File: src/rtl/uart_boot_loader_if.sv
// Boot loader signal bundle: UART byte input, memory word write port and SoC control/status.
interface uart_boot_loader_if #(
    parameter int MEMORY_SIZE = 16384
);
    localparam int AW = $clog2(MEMORY_SIZE / 4);

    logic          rx_valid;
    logic [7:0]    rx_data;
    logic          mem_we;
    logic [AW-1:0] mem_addr;
    logic [31:0]   mem_wdata;
    logic          halt;
    logic          soc_rst;
    logic          busy;
    logic          done;
    logic          error;

    modport master (
        input  rx_valid, rx_data,
        output mem_we, mem_addr, mem_wdata, halt, soc_rst, busy, done, error
    );

    modport slave (
        output rx_valid, rx_data,
        input  mem_we, mem_addr, mem_wdata, halt, soc_rst, busy, done, error
    );
endinterface

File: src/rtl/uart_boot_loader.sv
// Serial boot controller: loads a checksummed program image from a UART byte stream into
// SoC memory inside a boot window, then releases the core through a timed reset pulse.
module uart_boot_loader #(
    parameter int CLOCK_FREQ   = 50000000,
    parameter int MEMORY_SIZE  = 16384,
    parameter int BOOT_WINDOW  = CLOCK_FREQ / 2,
    parameter int BYTE_TIMEOUT = CLOCK_FREQ / 100,
    parameter int RST_CYCLES   = 16
) (
    input logic                clk,
    input logic                rst,
    uart_boot_loader_if.master bus
);
    localparam int          AW        = $clog2(MEMORY_SIZE / 4);
    localparam logic [15:0] MAX_WORDS = 16'(MEMORY_SIZE / 4);
    localparam logic [7:0]  MAGIC     = 8'hB0;

    typedef enum logic [2:0] {
        WINDOW, LEN0, LEN1, DATA, CSUM, ERR, RUN_RST, RUN
    } state_t;

    state_t        state_q;
    logic [31:0]   cnt_q;
    logic [7:0]    lenLo_q;
    logic [15:0]   remain_q;
    logic [1:0]    byteIdx_q;
    logic [31:0]   asm_q;
    logic [7:0]    sum_q;
    logic          memWe_q;
    logic [AW-1:0] memAddr_q;
    logic [31:0]   memWdata_q;
    logic          halt_q;
    logic          socRst_q;
    logic          done_q;
    logic          error_q;

    logic [15:0]   count_d;
    logic [7:0]    sum_d;
    logic [31:0]   word_d;
    logic          magic_d;

    assign count_d = {bus.rx_data, lenLo_q};
    assign sum_d   = sum_q + bus.rx_data;
    assign word_d  = {bus.rx_data, asm_q[31:8]};
    assign magic_d = bus.rx_valid && (bus.rx_data == MAGIC);

    // One counter is shared: window length, inter-byte idle time, reset pulse length.
    always_ff @(posedge clk) begin
        if (rst) begin
            state_q    <= WINDOW;
            cnt_q      <= '0;
            lenLo_q    <= '0;
            remain_q   <= '0;
            byteIdx_q  <= '0;
            asm_q      <= '0;
            sum_q      <= '0;
            memWe_q    <= 1'b0;
            memAddr_q  <= '0;
            memWdata_q <= '0;
            halt_q     <= 1'b1;
            socRst_q   <= 1'b1;
            done_q     <= 1'b0;
            error_q    <= 1'b0;
        end else begin
            memWe_q <= 1'b0;
            if (memWe_q) begin
                memAddr_q <= memAddr_q + AW'(1);
            end

            case (state_q)
                WINDOW, ERR: begin
                    socRst_q <= 1'b0;
                    if (magic_d) begin
                        state_q   <= LEN0;
                        cnt_q     <= '0;
                        memAddr_q <= '0;
                        sum_q     <= '0;
                        byteIdx_q <= '0;
                        done_q    <= 1'b0;
                        error_q   <= 1'b0;
                    end else if (state_q == WINDOW) begin
                        if (cnt_q == 32'(BOOT_WINDOW - 1)) begin
                            state_q  <= RUN_RST;
                            socRst_q <= 1'b1;
                            cnt_q    <= '0;
                        end else begin
                            cnt_q <= cnt_q + 32'd1;
                        end
                    end
                end

                LEN0, LEN1, DATA, CSUM: begin
                    if (bus.rx_valid) begin
                        cnt_q <= '0;
                        case (state_q)
                            LEN0: begin
                                lenLo_q <= bus.rx_data;
                                state_q <= LEN1;
                            end
                            LEN1: begin
                                remain_q <= count_d;
                                if (count_d == 16'd0) begin
                                    state_q <= CSUM;
                                end else if (count_d > MAX_WORDS) begin
                                    state_q <= ERR;
                                    error_q <= 1'b1;
                                end else begin
                                    state_q <= DATA;
                                end
                            end
                            DATA: begin
                                asm_q     <= word_d;
                                sum_q     <= sum_d;
                                byteIdx_q <= byteIdx_q + 2'd1;
                                if (byteIdx_q == 2'd3) begin
                                    memWe_q    <= 1'b1;
                                    memWdata_q <= word_d;
                                    remain_q   <= remain_q - 16'd1;
                                    if (remain_q == 16'd1) begin
                                        state_q <= CSUM;
                                    end
                                end
                            end
                            default: begin
                                if (sum_d == 8'd0) begin
                                    state_q  <= RUN_RST;
                                    socRst_q <= 1'b1;
                                    done_q   <= 1'b1;
                                end else begin
                                    state_q <= ERR;
                                    error_q <= 1'b1;
                                end
                            end
                        endcase
                    end else if (cnt_q == 32'(BYTE_TIMEOUT)) begin
                        state_q <= ERR;
                        error_q <= 1'b1;
                    end else begin
                        cnt_q <= cnt_q + 32'd1;
                    end
                end

                RUN_RST: begin
                    if (cnt_q == 32'(RST_CYCLES - 1)) begin
                        state_q  <= RUN;
                        socRst_q <= 1'b0;
                        halt_q   <= 1'b0;
                    end else begin
                        cnt_q <= cnt_q + 32'd1;
                    end
                end

                default: begin
                    halt_q   <= 1'b0;
                    socRst_q <= 1'b0;
                end
            endcase
        end
    end

    assign bus.mem_we    = memWe_q;
    assign bus.mem_addr  = memAddr_q;
    assign bus.mem_wdata = memWdata_q;
    assign bus.halt      = halt_q;
    assign bus.soc_rst   = socRst_q;
    assign bus.done      = done_q;
    assign bus.error     = error_q;
    assign bus.busy      = (state_q == LEN0) || (state_q == LEN1) ||
                           (state_q == DATA) || (state_q == CSUM);
endmodule
File: src/flat_wrapper.sv
// flat-port wrapper written by rule: the top's interface ports become plain ports
module uart_boot_loader_flat 
#(
    parameter int CLOCK_FREQ   = 50000000,
    parameter int MEMORY_SIZE  = 16384,
    parameter int BOOT_WINDOW  = CLOCK_FREQ / 2,
    parameter int BYTE_TIMEOUT = CLOCK_FREQ / 100,
    parameter int RST_CYCLES   = 16
)
  (clk, rst, bus_rx_valid, bus_rx_data, bus_mem_we, bus_mem_addr, bus_mem_wdata, bus_halt, bus_soc_rst, bus_busy, bus_done, bus_error);
  uart_boot_loader_if #(.MEMORY_SIZE(MEMORY_SIZE)) bus_i ();
  input logic clk;
  input logic rst;
  input wire logic [$bits(bus_i.rx_valid)-1:0] bus_rx_valid;
  input wire logic [$bits(bus_i.rx_data)-1:0] bus_rx_data;
  output wire logic [$bits(bus_i.mem_we)-1:0] bus_mem_we;
  output wire logic [$bits(bus_i.mem_addr)-1:0] bus_mem_addr;
  output wire logic [$bits(bus_i.mem_wdata)-1:0] bus_mem_wdata;
  output wire logic [$bits(bus_i.halt)-1:0] bus_halt;
  output wire logic [$bits(bus_i.soc_rst)-1:0] bus_soc_rst;
  output wire logic [$bits(bus_i.busy)-1:0] bus_busy;
  output wire logic [$bits(bus_i.done)-1:0] bus_done;
  output wire logic [$bits(bus_i.error)-1:0] bus_error;
  assign bus_i.rx_valid = bus_rx_valid;
  assign bus_i.rx_data = bus_rx_data;
  assign bus_mem_we = bus_i.mem_we;
  assign bus_mem_addr = bus_i.mem_addr;
  assign bus_mem_wdata = bus_i.mem_wdata;
  assign bus_halt = bus_i.halt;
  assign bus_soc_rst = bus_i.soc_rst;
  assign bus_busy = bus_i.busy;
  assign bus_done = bus_i.done;
  assign bus_error = bus_i.error;
  uart_boot_loader #(.CLOCK_FREQ(CLOCK_FREQ), .MEMORY_SIZE(MEMORY_SIZE), .BOOT_WINDOW(BOOT_WINDOW), .BYTE_TIMEOUT(BYTE_TIMEOUT), .RST_CYCLES(RST_CYCLES)) u_core (.clk(clk), .rst(rst), .bus(bus_i));
endmodule
File: config.mk
export PLATFORM = asap7
export DESIGN_NAME = uart_boot_loader_flat
export DESIGN_NICKNAME = d
export VERILOG_FILES = /design/src/rtl/uart_boot_loader_if.sv /design/src/rtl/uart_boot_loader.sv /design/src/flat_wrapper.sv
export SDC_FILE = /design/constraint.sdc
export NUM_CORES = 1
export LEC_CHECK = 0
export BUFFER_PORTS_ARGS = -buffer_cell BUFx4_ASAP7_75t_R
export CORE_MARGIN = 1.5
export CORE_UTILIZATION = 45
export CORNER = TC
export CTS_BUF_LIST = BUFx2_ASAP7_75t_R BUFx4_ASAP7_75t_R BUFx8_ASAP7_75t_R
export DETAILED_ROUTE_END_ITERATION = 8
export SYNTH_ARGS = -nofsm -noshare
export SYNTH_HDL_FRONTEND = slang
export SYNTH_SLANG_ARGS = --single-unit
File: constraint.sdc
# times in ps, capacitances in fF
create_clock -name clk -period 510 [get_ports clk]
set_clock_uncertainty 20 [all_clocks]
set_input_delay 25.5 -clock clk [delete_from_list [all_inputs] [get_ports clk]]
set_output_delay 25.5 -clock clk [all_outputs]
set_load 1 [all_outputs]
==> flow_summary_export.csv, run 1 <==
group,metric,value,unit
timing,post-route-period-util,0.863,
global_route,grt_first_pass_wirelength,3480,µm
yosys,synth_area_per_cell,0.126,µm²
clock_network,cts_resized,0,
min_path,hp-class,"primary input to flop",
power,p_per_area,7760,mW/mm²
critical_path,cp.arrival,486,ps
clock_network,cts_setup_buffers,0,
job,maxCapViolations,0,
timing,finalCriticalPeriod,440,ps
detailed_routing,wire_per_inst,2.16,µm
timing,drv_slew,0,
yosys,synth-warning-count,1,
floorplanning,dieArea,335,µm²
critical_path,cp.required,556,ps
final_layout,final_common_cell,"DFFHQNx1",
status,outcome,"finished clean",
clock_network,cts_tree,"done",
clock_network,clkTransAtPathRegs,19,ps
yosys,yosysSeqAreaShare,0.393,
final_layout,n_antenna_cell,0,
clock_network,clock_latency,81,ps
power,ir_drop,2.68,mV
yosys,ys_seq_elements,142,
yosys,synth_nets,846,
yosys,synth.area.top_cells,"DFFHQNx1 39%, OA211x2 8.8%, NAND2x1 5.7%",
clock_network,cts_sinks,142,
placed_design,gp_congestion,0.560,
detailed_routing,ant_nets,0,
timing,fin_tns_setup,0,ps
detailed_routing,routed-wl-m3,1030,µm
timing,max-slew-margin-rel,0.211,
critical_path,critical_path_class,"flop to flop",
detailed_routing,drtPass1Iterations,4,
placed_design,numPortBuffers,60,
clock_network,clock_path_buffers,2,
global_route,grt_max_degree,77,
detailed_routing,routed_via_density,7.49,
clock_network,cts_buffers,17,
global_route,grt_pass1_vias,6865,
power,p_leak,121,nW
yosys,synth_area,105,µm²
floorplanning,num_io_pins,61,
final_layout,final_nets,898,
detailed_routing,num_vias,7576,
critical_path,crit_fanout,5,
final_layout,nFillCells,1185,
clock_network,cts_hold_buf,20,
min_path,hold_depth,5,
power,p_total,0.919,mW
yosys,synth_ff_type,"DFFHQNx1",
timing,whs,3.11,ps
floorplanning,initial_utilization,0.456,
floorplanning,core,231,µm²
detailed_routing,drc,0,
floorplanning,die_w,18.3,µm
global_route,track_usage,0.0781,
detailed_routing,wl,2180,µm
critical_path,critPathLaunchType,"flop",
detailed_routing,m4_length,169,µm
yosys,synth_area_leader_cell,"DFFHQNx1",
placed_design,dp_hpwl,1470,µm
floorplanning,die_height,18.3,µm
critical_path,worstRegToRegCells,11,
yosys,synth_top_area_frac,0.393,
yosys,async_reset_ff_frac,0,
timing,worstMarginPinSlew,253,ps
global_route,gr-total-overflow,0,
timing,max_freq,2270,MHz
final_layout,drive_above_1_share,0.364,
clock_network,htreeDepth,4,
clock_network,cts_root_buffer,"BUFx4",
critical_path,worstSetupEndpointType,"flop",
timing,rsz0062_at_grt,"no",
timing,setup_slack,69.6,ps
timing,setup_viol,0,
yosys,synth_cell_types,43,
floorplanning,num_rows,56,
final_layout,layout_common_cells,"142 x DFFHQNx1, 104 x INVx1, 80 x OA211x2",
placed_design,place_ws,70.0,ps
timing,finalHoldViolCount,0,
final_layout,post-route-util,0.513,
detailed_routing,drtIter0Drc,208,
yosys,synth_cells,834,
final_layout,synthToLayoutAreaGrowth,12.4,%
detailed_routing,wl_m2,937,µm
## per-stage QoR
stage	instances	instance area, µm²
6_report	1011	119
4_1_cts	1011	119
2_1_floorplan	834	105
5_1_grt	1011	119
3_3_place_gp	959	111
3_5_place_dp	959	111
## flip-flops by register name, indices dropped and copies added, names as in the netlist, 2 cells and up
name,flops
u_core.bus.mem_addr,12
u_core.remain_q,16
u_core.asm_q,24
u_core.bus.mem_wdata,32
u_core.lenLo_q,8
u_core.state_q,3
u_core.cnt_q,32
u_core.sum_q,8
u_core.byteIdx_q,2
## logic make-up (layout without fill, tap and decap cells)
kind of cell	count (synthesis)	in the layout	share of synthesized area
xor gates and xnor gates	25	25	0.0380
AOI/OAI and AO/OA	209	209	0.224
DFF	142	142	0.393
adders and majority gates	5	5	0.00705
and+or+nand+nor	293	293	0.255
buffers and inverters	160	225	0.0836
## Yosys cell counts, types with 3 or more instances
library cell	number
NAND2x1	69
DFFHQNx1	142
OA21x2	27
BUFx2	50
AO221x1	3
XOR2x2	6
AO32x1	3
OR5x1	4
AO22x1	3
MAJx2	3
NOR2x1	29
BUFx6f	3
AO21x1	45
OAI21x1	21
INVx1	105
OA211x2	80
OR4x1	15
AND4x1	20
OR2x2	19
XNOR2x2	19
AND2x2	37
OAI22x1	5
AND5x1	7
AND3x1	54
AOI21x1	12
OR3x1	29
OA22x2	3
## power by group
group / switching (mW) / internal [mW]
combinational: 0.139 / 0.114
clock: 0.157 / 0.130
sequential: 0.0194 / 0.360
## layer usage
layer,global-route usage,up-vias,part of all wire
M3,0.150,408,0.47
M5,0.0168,0,0.020
M6,0,0,0
M7,0,-,0
M1,-,2980,-
M4,0.0187,57,0.077
M2,0.195,4131,0.43
## worst paths after layout
kind                                                   start                         endpoint  slack [ps]
worst max-delay path            u_core.sum_q[0]$_SDFFE_PP0P_   u_core.state_q[1]$_SDFFE_PP0P_          70
worst min register to register  u_core.bus.halt$_SDFFE_PP1P_     u_core.bus.halt$_SDFFE_PP1P_          33
worst max register to register  u_core.sum_q[0]$_SDFFE_PP0P_   u_core.state_q[1]$_SDFFE_PP0P_          70
worst min-delay path                          bus_rx_data[1]  u_core.remain_q[9]$_SDFFE_PP0P_           3
## area by class of cell
class | instances | area (µm²) | share of cell area
clock inverter | 15 | 2.80 | 0.0236
multi-input combinational | 532 | 55.2 | 0.466
sequential | 142 | 41.4 | 0.349
timing repair buffer | 87 | 8.25 | 0.0696
clock buffer | 17 | 2.90 | 0.0245
inverter | 106 | 4.67 | 0.0394
tap | 112 | 3.27 | 0.0276
## worst max-delay path: stages, from the launching register on
cell and delay [ps]:
DFFHQNx1 67, INVx1 15, AND2x2 26, FAx1 42, NOR2x1 19, AO221x1 36
AO222x2 42, AND2x2 22, XNOR2x2 33, AND4x1 47, OA211x2 32, OA211x2 25
No activity file was read; power rests on OpenSTA's default activity.
==> run 2: changes to the inputs <==
--- a/config.mk
+++ b/config.mk
@@ -5,7 +5,9 @@
 export SDC_FILE = /design/constraint.sdc
 export NUM_CORES = 1
 export LEC_CHECK = 0
+export ABC_AREA = 1
 export BUFFER_PORTS_ARGS = -buffer_cell BUFx4_ASAP7_75t_R
+export CAP_MARGIN = 0
 export CORE_MARGIN = 1.5
 export CORE_UTILIZATION = 45
 export CORNER = TC
==> run 2 against run 1 <==
Synthesized cell count up 22%. Critical path depth unchanged. Clock power up 1%. Critical path type unchanged.
==> flow_summary_export.csv, run 2 <==
group,metric,value,unit
yosys,yosysSeqAreaShare,0.339,
yosys,ys_seq_elements,142,
final_layout,final_common_cell,"INVx1",
critical_path,reg2reg_slack,60,ps
yosys,synth_top_area_frac,0.339,
yosys,synthAdderAreaFrac,0.00167,
floorplanning,initial_utilization,0.458,
placed_design,gp_congestion,0.540,
detailed_routing,drtPass1Iterations,4,
critical_path,max_stage_delay,84,ps
clock_network,cts_root_buffer,"BUFx4",
final_layout,layout_common_cells,"152 x INVx1, 142 x DFFHQNx1, 108 x NAND2x1",
floorplanning,num_rows,60,
clock_network,cts_setup_buffers,0,
global_route,gr-total-overflow,0,
final_layout,synthToLayoutAreaGrowth,12.1,%
detailed_routing,drc,0,
final_layout,final_cells,1216,
power,p_total,0.992,mW
clock_network,htreeDepth,4,
detailed_routing,ant_nets,0,
placed_design,dpl_cell_area,129,µm²
floorplanning,num_io_pins,61,
timing,finalCriticalPeriod,450,ps
clock_network,clock_latency,81,ps
timing,max_freq,2220,MHz
critical_path,cp.required,556,ps
yosys,synth.area.top_cells,"DFFHQNx1 34%, AOI21x1 8.6%, NAND2x1 7.7%",
timing,finalHoldViolCount,0,
yosys,synth_area,122,µm²
critical_path,critical_path_class,"flop to flop",
min_path,hold_depth,4,
yosys,synth_cells,1016,
clock_network,clock_path_buffers,2,
detailed_routing,routed_via_density,6.84,
yosys,synth_area_leader_cell,"DFFHQNx1",
timing,drv_slew,0,
yosys,synthSimpleGateAreaFrac,0.290,
critical_path,worstSetupEndpointType,"flop",
yosys,synth_ff_type,"DFFHQNx1",
floorplanning,dieArea,380,µm²
global_route,grt_max_degree,58,
global_route,grt_first_pass_wirelength,3940,µm
critical_path,worst_path_dominant_cell_family,"simple AND/OR/NAND/NOR gates",
yosys,synth_comb_area_leader,"simple AND/OR/NAND/NOR gates",
global_route,grt_pass1_vias,7781,
yosys,synth_area_per_cell,0.120,µm²
yosys,synth_compound_area_frac,0.237,
global_route,track_usage,0.0784,
timing,max-slew-margin-rel,0.268,
critical_path,crit_fanout,17,
clock_network,cts_tree,"done",
yosys,synth_nets,1028,
critical_path,critPathLaunchType,"flop",
timing,post-route-period-util,0.882,
clock_network,cts_buffers,17,
critical_path,crit_chain,"INVx3 > NAND2x1 > NOR2x1 > INVx1 > NAND3x2 > AOI21x1 > NOR2x2 > INVx6 > OAI21x1 > AOI21x1 > AND2x2",
critical_path,worstRegToRegCells,11,
critical_path,path_common_cell,"AOI21x1",
timing,setup_viol,0,
floorplanning,die_w,19.5,µm
critical_path,crit_slowest_cell,"DFFHQNx1",
power,p_leak,130,nW
timing,fin_tns_setup,0,ps
min_path,hp-class,"primary input to flop",
critical_path,cp.depth,11,
timing,rsz0062_at_grt,"no",
critical_path,cp.arrival,496,ps
yosys,synth_xor_area_frac,0.0407,
detailed_routing,drtIter0Drc,192,
floorplanning,core,267,µm²
detailed_routing,wire_per_inst,1.99,µm
final_layout,final_nets,1095,
timing,whs,3.46,ps
status,outcome,"finished clean",
yosys,synthTopCellsByCount,"152 x INVx1, 142 x DFFHQNx1, 108 x NAND2x1, 90 x AOI21x1, 83 x NOR2x1",
detailed_routing,wl,2420,µm
power,p_per_area,7240,mW/mm²
final_layout,n_antenna_cell,0,
placed_design,dp.cells,1159,
placed_design,dp_hpwl,1690,µm
clock_network,clkTransAtPathRegs,18,ps
floorplanning,die_height,19.5,µm
yosys,async_reset_ff_frac,0,
yosys,synth_cell_types,41,
power,ir_drop,3.64,mV
detailed_routing,num_vias,8315,
job,maxCapViolations,0,
clock_network,cts_sinks,142,
timing,worstMarginPinSlew,234,ps
yosys,yosysMostFrequentCell,"INVx1",
placed_design,numPortBuffers,60,
final_layout,drive_above_1_share,0.249,
final_layout,fin_area,137,µm²
yosys,synth-warning-count,1,
critical_path,cp_num_buf_inv,3,
-- run 2: changes by cell type after synthesis, sizes merged, moves of 11 or more --
| cell | before | now |
|---|---|---|
| AO21 | 45 | 72 |
| OAI21 | 21 | 34 |
| NAND2 | 69 | 109 |
| OR3 | 30 | 14 |
| AOI21 | 12 | 90 |
| INV | 106 | 161 |
| OR4 | 16 | 5 |
| OA211 | 80 | 14 |
| NAND3 | 2 | 27 |
| XOR2 | 6 | 25 |
| NOR2 | 29 | 85 |
| XNOR2 | 19 | 6 |
-- run 2: final timing paths --
| kind | start | to |
|---|---|---|
| worst max-delay path | u_core.state_q[1]$_SDFFE_PP0P_ | u_core.cnt_q[6]$_SDFFE_PP0P_ |
| worst min-delay path | bus_rx_data[2] | u_core.asm_q[26]$_SDFFE_PP0P_ |
| worst max register to register | u_core.state_q[1]$_SDFFE_PP0P_ | u_core.cnt_q[6]$_SDFFE_PP0P_ |
| worst min register to register | u_core.asm_q[8]$_SDFFE_PP0P_ | u_core.asm_q[8]$_SDFFE_PP0P_ |
-- run 2: metrics by stage --
stage,util,setup WS (ps)
6_report,0.514,59.9
3_5_place_dp,0.483,61.7
3_3_place_gp,0.483,69.6
4_1_cts,0.513,60.8
5_1_grt,0.514,32.3
2_1_floorplan,-,123
-- run 2: metal layers --
layer  global-route usage  vias to the layer above  part of all wire  wire, µm
M1                      -                     3439                 -         -
M6                      0                        0                 0         0
M7                      0                        -                 0         0
M4                 0.0126                       50             0.052       127
M3                  0.155                      303              0.48      1170
M5                 0.0175                        0             0.018        44
M2                  0.195                     4523              0.45      1090
-- run 2: repair_timing --
item / CTS / global route
endpoints found under the hold margin: 47 / 1
hold buffers: 24 / 1
gates resized for setup: 0 / 0
-- run 2: cell type report --
cell class / instances / area, µm²
multi-input cells: 665 / 69.6
fillers: 1468 / 130
clock inverters: 15 / 3.34
repair buffers: 96 / 8.97
inverters: 161 / 7.33
well taps: 120 / 3.50
flip-flops and latches: 142 / 41.4
clock buffers: 17 / 2.90
-- run 2: logic make-up after synthesis --
| kind of cell | Yosys count |
|---|---|
| simple gates | 365 |
| compound gates | 268 |
| buf+inv | 209 |
| flops | 142 |
| xor+xnor | 31 |
| fa+ha+maj | 1 |
-- run 2: report_power, final --
group | switching (mW) | total (mW) | internal, mW
clock network | 0.161 | 0.291 | 0.130
registers | 0.0204 | 0.384 | 0.364
logic | 0.197 | 0.317 | 0.119
-- run 2: tightest hold or removal path, cell delays in order --
cell	delay, ps
BUFx2	15
BUFx4	31
OA21x2	27
OA21x2	16
